## src/rtl/accum_frame.sv

```systemverilog
// Frame accumulator: add/sub/load/clear on a registered sum, with a result
// and sticky carry/borrow flag captured every FRAME counted operations.
`timescale 1ns/1ps
module accum_frame #(
    parameter int WIDTH    = 8,
    parameter int FRAME    = 4,
    parameter bit SATURATE = 1'b0
) (
    input  logic                       clk_i,
    input  logic                       rst_ni,
    input  logic [WIDTH-1:0]           data_i,
    input  logic                       valid_i,
    input  logic [1:0]                 mode_i,
    output logic [WIDTH-1:0]           sum_o,
    output logic [WIDTH-1:0]           reg_sum_o,
    output logic                       ovf_o,
    output logic [WIDTH-1:0]           result_o,
    output logic                       result_ovf_o,
    output logic                       done_o,
    output logic [$clog2(FRAME+1)-1:0] count_o
);
    localparam int CW = $clog2(FRAME + 1);
    localparam logic [CW-1:0] FRAME_CNT = CW'(FRAME);
    localparam logic [1:0] MODE_ADD  = 2'b00;
    localparam logic [1:0] MODE_SUB  = 2'b01;
    localparam logic [1:0] MODE_LOAD = 2'b10;
    localparam logic [1:0] MODE_CLR  = 2'b11;

    logic [WIDTH-1:0] reg_sum_q, reg_sum_d;
    logic [WIDTH-1:0] result_q, result_d;
    logic [CW-1:0]    count_q, count_d;
    logic             ovf_q, ovf_d;
    logic             result_ovf_q, result_ovf_d;
    logic             done_q, done_d;

    logic [WIDTH:0]   add_full, sub_full;
    logic [WIDTH-1:0] sum_c;
    logic             flag_c;
    logic [CW-1:0]    op_count;
    logic             op_ovf;

    // The extra top bit of each result is the carry (add) or borrow (sub).
    assign add_full = {1'b0, reg_sum_q} + {1'b0, data_i};
    assign sub_full = {1'b0, reg_sum_q} - {1'b0, data_i};

    always_comb begin
        sum_c  = '0;
        flag_c = 1'b0;
        case (mode_i)
            MODE_ADD: begin
                flag_c = add_full[WIDTH];
                sum_c  = (SATURATE && flag_c) ? '1 : add_full[WIDTH-1:0];
            end
            MODE_SUB: begin
                flag_c = sub_full[WIDTH];
                sum_c  = (SATURATE && flag_c) ? '0 : sub_full[WIDTH-1:0];
            end
            MODE_LOAD: sum_c = data_i;
            default:   sum_c = '0;
        endcase
    end

    // Load starts a fresh frame at count 1 with the flag cleared.
    assign op_count = (mode_i == MODE_LOAD) ? CW'(1) : count_q + CW'(1);
    assign op_ovf   = (mode_i == MODE_LOAD) ? 1'b0 : (ovf_q | flag_c);

    always_comb begin
        reg_sum_d    = reg_sum_q;
        count_d      = count_q;
        ovf_d        = ovf_q;
        result_d     = result_q;
        result_ovf_d = result_ovf_q;
        done_d       = 1'b0;
        if (valid_i) begin
            if (mode_i == MODE_CLR) begin
                reg_sum_d = '0;
                count_d   = '0;
                ovf_d     = 1'b0;
            end else if (op_count == FRAME_CNT) begin
                result_d     = sum_c;
                result_ovf_d = op_ovf;
                reg_sum_d    = '0;
                count_d      = '0;
                ovf_d        = 1'b0;
                done_d       = 1'b1;
            end else begin
                reg_sum_d = sum_c;
                count_d   = op_count;
                ovf_d     = op_ovf;
            end
        end
    end

    always_ff @(posedge clk_i or negedge rst_ni) begin
        if (!rst_ni) begin
            reg_sum_q    <= '0;
            count_q      <= '0;
            ovf_q        <= 1'b0;
            result_q     <= '0;
            result_ovf_q <= 1'b0;
            done_q       <= 1'b0;
        end else begin
            reg_sum_q    <= reg_sum_d;
            count_q      <= count_d;
            ovf_q        <= ovf_d;
            result_q     <= result_d;
            result_ovf_q <= result_ovf_d;
            done_q       <= done_d;
        end
    end

    assign sum_o        = sum_c;
    assign reg_sum_o    = reg_sum_q;
    assign ovf_o        = ovf_q;
    assign result_o     = result_q;
    assign result_ovf_o = result_ovf_q;
    assign done_o       = done_q;
    assign count_o      = count_q;
endmodule

```

## config.mk

```make
export PLATFORM = asap7
export DESIGN_NAME = accum_frame
export DESIGN_NICKNAME = d
export VERILOG_FILES = /design/src/rtl/accum_frame.sv
export SDC_FILE = /design/constraint.sdc
export NUM_CORES = 1
export LEC_CHECK = 0
export BUFFER_PORTS_ARGS = -buffer_cell BUFx2_ASAP7_75t_R
export CORE_MARGIN = 2.5
export CORE_UTILIZATION = 25
export CORNER = BC
export DETAILED_ROUTE_END_ITERATION = 16
export HOLD_SLACK_MARGIN = 5.0
export PLACE_DENSITY = 0.44
export SYNTH_ARGS = -nofsm -noshare
export SYNTH_HDL_FRONTEND = slang
export SYNTH_SLANG_ARGS = --single-unit
```

## constraint.sdc

```tcl
# times in ps, capacitances in fF
create_clock -name clk_i -period 345 [get_ports clk_i]
set_input_delay 17.25 -clock clk_i [delete_from_list [all_inputs] [get_ports clk_i]]
set_output_delay 17.25 -clock clk_i [all_outputs]
set_load 5 [all_outputs]
```

==> summary.txt, run 1 <==
Place
  • PortBufs: 42
  • Post-detail-place hpwl: 601 um
  • DP Area: 33.4 um^2
  • GP Congestion: 0.544

Setup path
  • Required time of the critical path: 328 ps
  • Type of origin of the critical path: flop
  • Crit path launch: reg_sum_o[1]
  • CP Capture Type: primary output
  • Worst r2r dst: reg_sum_o[6]
  • Worst-path fanout max: 6
  • Critical Path AT: 300 ps
  • Crit path kind: reg -> out
  • R2R setup slack: 85 ps
  • Worst reg2reg path depth: 8
  • CP Capture Point: sum_o[6]
  • Crit Reg-Reg Startpoint: reg_sum_o[1]

Min path
  • Hold crit path type: in -> async

Cells and area
  • Layout area overhead: 20.8%
  • Finished Cell Area: 34.0 um^2
  • Fraction of layout cells with a size suffix above 1: 42.4%
  • Fin nets: 299
  • N_diodes: 0

Detailed routing
  • Routed wire length on M3: 330 um
  • WL M2: 331 um
  • Vias per Instance: 6.24
  • DRT iter0 DRCs: 74
  • Final wirelength: 766 um
  • Per-cell routed wire length: 2.13 um
  • Antenna-violating nets left: 0
  • DRC errors left: 0
  • Wire length on M4: 71 um
  • Vias: 2240
  • Drt first pass iters: 2

STA
  • Clock period minus worst slack: 317 ps
  • Ratio of final minimum period to clock period: 91.9%
  • Fmax: 3.15 GHz
  • Final Hold Fails: 0
  • Clk_skew: 3.39 ps
  • Slew Limit Headroom: 70.4%
  • Slew @ Worst Pin: 94.6 ps
  • Final Setup Violations: 0
  • Unrepaired setup endpoints after global routing: no
  • TNS Setup: 0 ps
  • Slew Limit Fails: 0

Die
  • I/O pin cnt: 43
  • Rows: 38
  • Core area: 108 um^2
  • Die H: 15.6 um
  • Die Wd: 15.6 um
  • Starting density of the core: 26.1%
  • Die area: 244 um^2

Clocking
  • Cts repair resizes: 0
  • CTS tree: done
  • CTS buffer count: 3
  • CTS Buffer Depth: 2
  • Cts hold-fix bufs: 4
  • Worst-Skew Late Latency: 38 ps
  • Clock Sinks: 22
  • Htree depth: 1
  • Root Driver: BUFx2
  • Clk pin slew, worst setup/hold paths: 34 ps
  • # Post-CTS Setup Buffers: 0

Global route
  • Top Usage Layer GRT: M2
  • GR M2 Demand/Resource: 8.68%
  • Aggregate global routing overflow: 0
  • Vias in the first global route: 2027
  • Largest net degree at the start of global routing: 23
  • First-pass GRT wire length: 1150 um
  • GRT Util Overall: 3.70%
  • M4 Track Usage GR: 1.45%
  • M3 GRT Util: 6.63%

Synthesis
  • Distinct cells, synth: 36
  • Mapped cell area: 28.2 um^2
  • Post-Syn Instances: 221
  • Post-synthesis sequential area ratio: 29.6%
  • Syn avg cell area: 0.127 um^2
  • Yosys warns: 1
  • Register bit total from synthesis: 22

Power and ir drop
  • LEAKAGE: 17.6 nW
  • Cell area power density: 17300 nW/um^2
  • Peak VDD IR: 3.80 mV

Run status
  • Outcome: complete, no violations

Flow run
  • Max Cap Violations: 0
synthesized netlist by cell type, drive strengths merged:
library cell / count / area [um^2]
AO32: 3 / 0.350
FA: 2 / 0.408
INV: 39 / 1.76
OR3: 9 / 0.787
MAJ: 9 / 1.18
OAI21: 5 / 0.583
OR2: 8 / 0.700
OA211: 6 / 0.700
XNOR2: 10 / 1.63
NAND2: 13 / 1.14
NOR3: 1 / 0.160
XOR2: 4 / 0.656
AO22: 13 / 1.74
AO31: 2 / 0.467
AO211: 1 / 0.233
AND4: 2 / 0.204
TIEHI: 1 / 0.0437
DFFASRHQN: 22 / 8.34
AOI21: 2 / 0.233
AO221: 5 / 0.729
AND3: 8 / 0.700
BUF: 9 / 0.919
AO21: 11 / 0.977
AND2: 10 / 0.875
OA222: 1 / 0.175
OR4: 2 / 0.204
NOR2: 6 / 0.525
OA21: 17 / 1.74
critical path: stages (launching register included):
cell         delay (ps)
DFFASRHQNx1          63
INVx1                23
FAx1                 35
MAJx2                29
MAJx2                24
OA211x2              23
AO21x1               16
AO221x1              26
BUFx2                22
power breakdown:
part	switching (W)	total [W]	internal, W
logic	0.000200	0.000378	0.000178
clock network	0.0000357	0.0000494	0.0000137
registers	0.0000309	0.000161	0.000130
total	0.000267	0.000589	0.000322
metrics by stage:
step	cells	hold slack [ps]	power, W	setup slack [ps]	utilization [%]
4_1_cts	359	7.74	0.000597	26.3	31.5
6_report	359	6.83	0.000589	27.8	31.5
2_1_floorplan	242	0.347	0.000470	67.1	-
3_3_place_gp	351	31.0	0.000547	75.0	30.9
3_5_place_dp	351	31.3	0.000547	73.6	30.9
5_1_grt	359	7.38	0.000616	16.3	31.5
area by class of cell:
cell class / instances / area (um^2)
Clock buffer: 3 / 0.219
Clock inverter: 1 / 0.0729
Fill cell: 563 / 74.0
Inverter: 39 / 1.76
Multi-Input combinational cell: 150 / 17.1
Sequential cell: 22 / 8.34
Tap cell: 76 / 2.22
Tie cell: 22 / 0.962
Timing Repair Buffer: 46 / 3.35
per-layer routing:
layer,vias up,share of wire (%)
M3,121,43
M2,1246,43
M7,-,0
M5,0,4.2
M6,0,0
M4,25,9.3
M1,848,-
cells by family (layout without fill, tap and decap cells):
group           Yosys count  after routing  share of synthesized area, %
compound gates           66             66                          28.1
simple gates             59             59                          18.8
buf+inv                  48             89                          9.53
flops                    22             22                          29.6
xor+xnor                 14             14                          8.13
fa+ha+maj                11             11                          5.64
other cells               1             22                         0.155
worst min-delay path by stage:
stage          cells past startpoint  slack (ps)          end
2_1_floorplan                      0         0.3   count_o[0]
3_3_place_gp                       1          31  result_o[6]
3_5_place_dp                       1          31  result_o[6]
4_1_cts                            3           8  result_o[6]
5_1_grt                            3           7  result_o[6]
6_report                           3           7  result_o[6]
cell usage in the layout (no fill, tap or decap), drive strengths merged, types with 6 or more instances in the layout:
master / n
AND3: 8
NOR2: 6
OR3: 9
INV: 40
OA211: 6
NAND2: 13
OA21: 17
TIEHI: 22
AO21: 11
DFFASRHQN: 22
MAJ: 9
AO22: 13
OR2: 8
XNOR2: 10
BUF: 49
AND2: 10
flip-flops by register name, summed over array words and instances, names as in the netlist:
register,cells
reg_sum_o,8
result_o,8
count_o,3
done_o,1
ovf_o,1
result_ovf_o,1
(Power assumes the default switching activity.)
==> run 2: changes to the inputs <==
--- a/config.mk
+++ b/config.mk
@@ -11,7 +11,7 @@
 export CORNER = BC
 export DETAILED_ROUTE_END_ITERATION = 16
 export HOLD_SLACK_MARGIN = 5.0
-export PLACE_DENSITY = 0.44
+export PLACE_DENSITY = 0.46
 export SYNTH_ARGS = -nofsm -noshare
 export SYNTH_HDL_FRONTEND = slang
 export SYNTH_SLANG_ARGS = --single-unit
==> constraint.sdc (replaced) <==
# times in ps, capacitances in fF
create_clock -name clk_i -period 260 [get_ports clk_i]
set_input_delay 13 -clock clk_i [delete_from_list [all_inputs] [get_ports clk_i]]
set_output_delay 13 -clock clk_i [all_outputs]
set_load 5 [all_outputs]
==> run 2 against run 1 <==
Against the previous run:
- the run now ends with setup timing unresolved
- cell area is 6.9% higher
- hold slack gained 3.6 ps
- final cell count rose by 6.1%
- first-iteration DRC count is 68% lower
- critical path depth rose by 1
- combinational power is 52% higher
- critical path type unchanged
- critical endpoint unchanged
==> summary.txt, run 2 (synthesis gave the netlist of run 1 again) <==
Run status
  • Outcome: finished with violations
  • Failing checks: setup timing

Detailed routing
  • Antenna-violating nets left: 0
  • Vias per Instance: 6.04
  • Drt first pass iters: 2
  • WL M2: 311 um
  • Wire length on M4: 63 um
  • Routed wire length on M3: 342 um
  • DRC errors left: 0
  • Per-cell routed wire length: 1.98 um
  • Vias: 2302
  • DRT iter0 DRCs: 24
  • Final wirelength: 754 um

STA
  • Final Hold Fails: 0
  • Ratio of final minimum period to clock period: 110%
  • Min Hold Slack: 10.4 ps
  • Final Setup Violations: 5
  • Final worst setup slack: -26.9 ps
  • Clock period minus worst slack: 287 ps
  • TNS Setup: -79.9 ps
  • Fmax: 3.49 GHz
  • Slew Limit Fails: 0
  • Slew Limit Headroom: 75.6%
  • Clk_skew: 3.66 ps
  • Slew @ Worst Pin: 78.0 ps
  • Unrepaired setup endpoints after global routing: yes

Clocking
  • CTS tree: done
  • Htree depth: 1
  • Worst-Skew Late Latency: 37 ps
  • Clk pin slew, worst setup/hold paths: 28 ps
  • Clock Sinks: 22
  • CTS buffer count: 3
  • CTS Buffer Depth: 2
  • Root Driver: BUFx2

Power and ir drop
  • Clock power share: 6.7%
  • Cell area power density: 22900 nW/um^2
  • Combinational share of power: 69.0%
  • Peak VDD IR: 5.77 mV
  • Share of power burned in registers: 24.4%
  • Power consumption: 0.000834 W
  • LEAKAGE: 20.1 nW
  • Net Sw Frac: 43.0%
  • NetSw: 0.000359 W
  • P_int: 0.000475 W

Cells and area
  • Most common cell after layout, fill and taps aside: BUFx2
  • Layout area overhead: 29.2%
  • Non-Filler Instances: 381
  • Fraction of layout cells with a size suffix above 1: 47.9%
  • N_diodes: 0
  • Fin nets: 322
  • Most frequent cells in the layout: BUFx2 (44), INVx1 (35), BUFx3 (25)
  • Filler instances: 547
  • Final Core Density: 33.7%

Global route
  • Aggregate global routing overflow: 0
  • Largest net degree at the start of global routing: 23
  • First-pass GRT wire length: 1160 um
  • Vias in the first global route: 2065
  • GRT Util Overall: 3.68%

Setup path
  • Type of origin of the critical path: flop
  • Worst-path fanout max: 4
  • Crit path kind: reg -> out
  • CP Capture Type: primary output
  • Required time of the critical path: 247 ps
  • Critical Path AT: 274 ps

Flow run
  • Max Cap Violations: 0

Die
  • Die H: 15.6 um
  • Starting density of the core: 26.1%
  • Die area: 244 um^2
  • Die Wd: 15.6 um
  • I/O pin cnt: 43
  • Core area: 108 um^2
  • Rows: 38

Place
  • GP Congestion: 0.554
  • PortBufs: 42
  • Placed cell count: 357
  • Post-detail-place hpwl: 597 um

Min path
  • Hold crit path type: in -> reg
[run 2: cell count changes in the layout (fill, tap and decap cells not counted), sizes merged]
cell  delta
BUF     +23
INV      -1
[run 2: layer usage]
metal  global-route usage (%)  vias to the layer above  share of wire [%]
M1                          -                      894                  -
M2                       8.18                     1265                 41
M3                       6.86                      118                 45
M4                       1.45                       25                8.4
M5                       1.48                        0                4.8
M6                          0                        0                  0
M7                          0                        -                  0
[run 2: power groups by stage]
stage / combinational (W) / sequential (W) / clock, W
6_report: 0.000576 / 0.000203 / 0.0000556
5_1_grt: 0.000604 / 0.000206 / 0.0000612
4_1_cts: 0.000580 / 0.000204 / 0.0000588
3_5_place_dp: 0.000523 / 0.000213 / 0
3_3_place_gp: 0.000523 / 0.000214 / 0
2_1_floorplan: 0.000416 / 0.000209 / 0
[run 2: cell type report]
type | count | area, um^2 | share of cell area (%)
multi-input cells | 150 | 17.2 | 47.4
flip-flops and latches | 22 | 8.34 | 22.9
repair buffers | 69 | 5.61 | 15.4
well taps | 76 | 2.22 | 6.09
inverters | 39 | 1.79 | 4.93
tie cells | 22 | 0.962 | 2.65
clock buffers | 3 | 0.219 | 0.601
[run 2: through the flow]
| step | worst slack (ps) | cell area, um^2 |
|---|---|---|
| finish | -26.9 | 36.4 |
| global route | -36.7 | 36.4 |
| CTS | -28.1 | 36.1 |
| detailed placement | 3.79 | 34.0 |
| global placement | 4.14 | 34.0 |
| floorplan | -3.70 | 29.2 |
[run 2: timing repair]
action,CTS,global route
setup endpoints to repair,6,8
setup buffers,14,2
pin swaps,15,3
hold buffers,4,1
gates resized for setup,13,0
endpoints found under the hold margin,25,1
[run 2: worst paths after layout]
path	depth (start not counted)	slack, ps	from	endpoint
worst max-delay path	9	-27	reg_sum_o[0]	sum_o[6]
worst min-delay path	4	10	valid_i	count_o[2]
worst max register to register	11	10	reg_sum_o[0]	reg_sum_o[4]
worst min register to register	1	45	count_o[2]	count_o[2]
max in group asynchronous	4	223	rst_ni	reg_sum_o[1]
min in group asynchronous	4	15	rst_ni	reg_sum_o[7]
[run 2: critical path: stages (launching register included)]
cell,delay (ps)
DFFASRHQNx1,55
AND2x2,23
FAx1,19
INVx1,9
MAJx2,20
MAJx2,21
AO22x2,21
XOR2x2,24
AO221x1,25
BUFx3,19
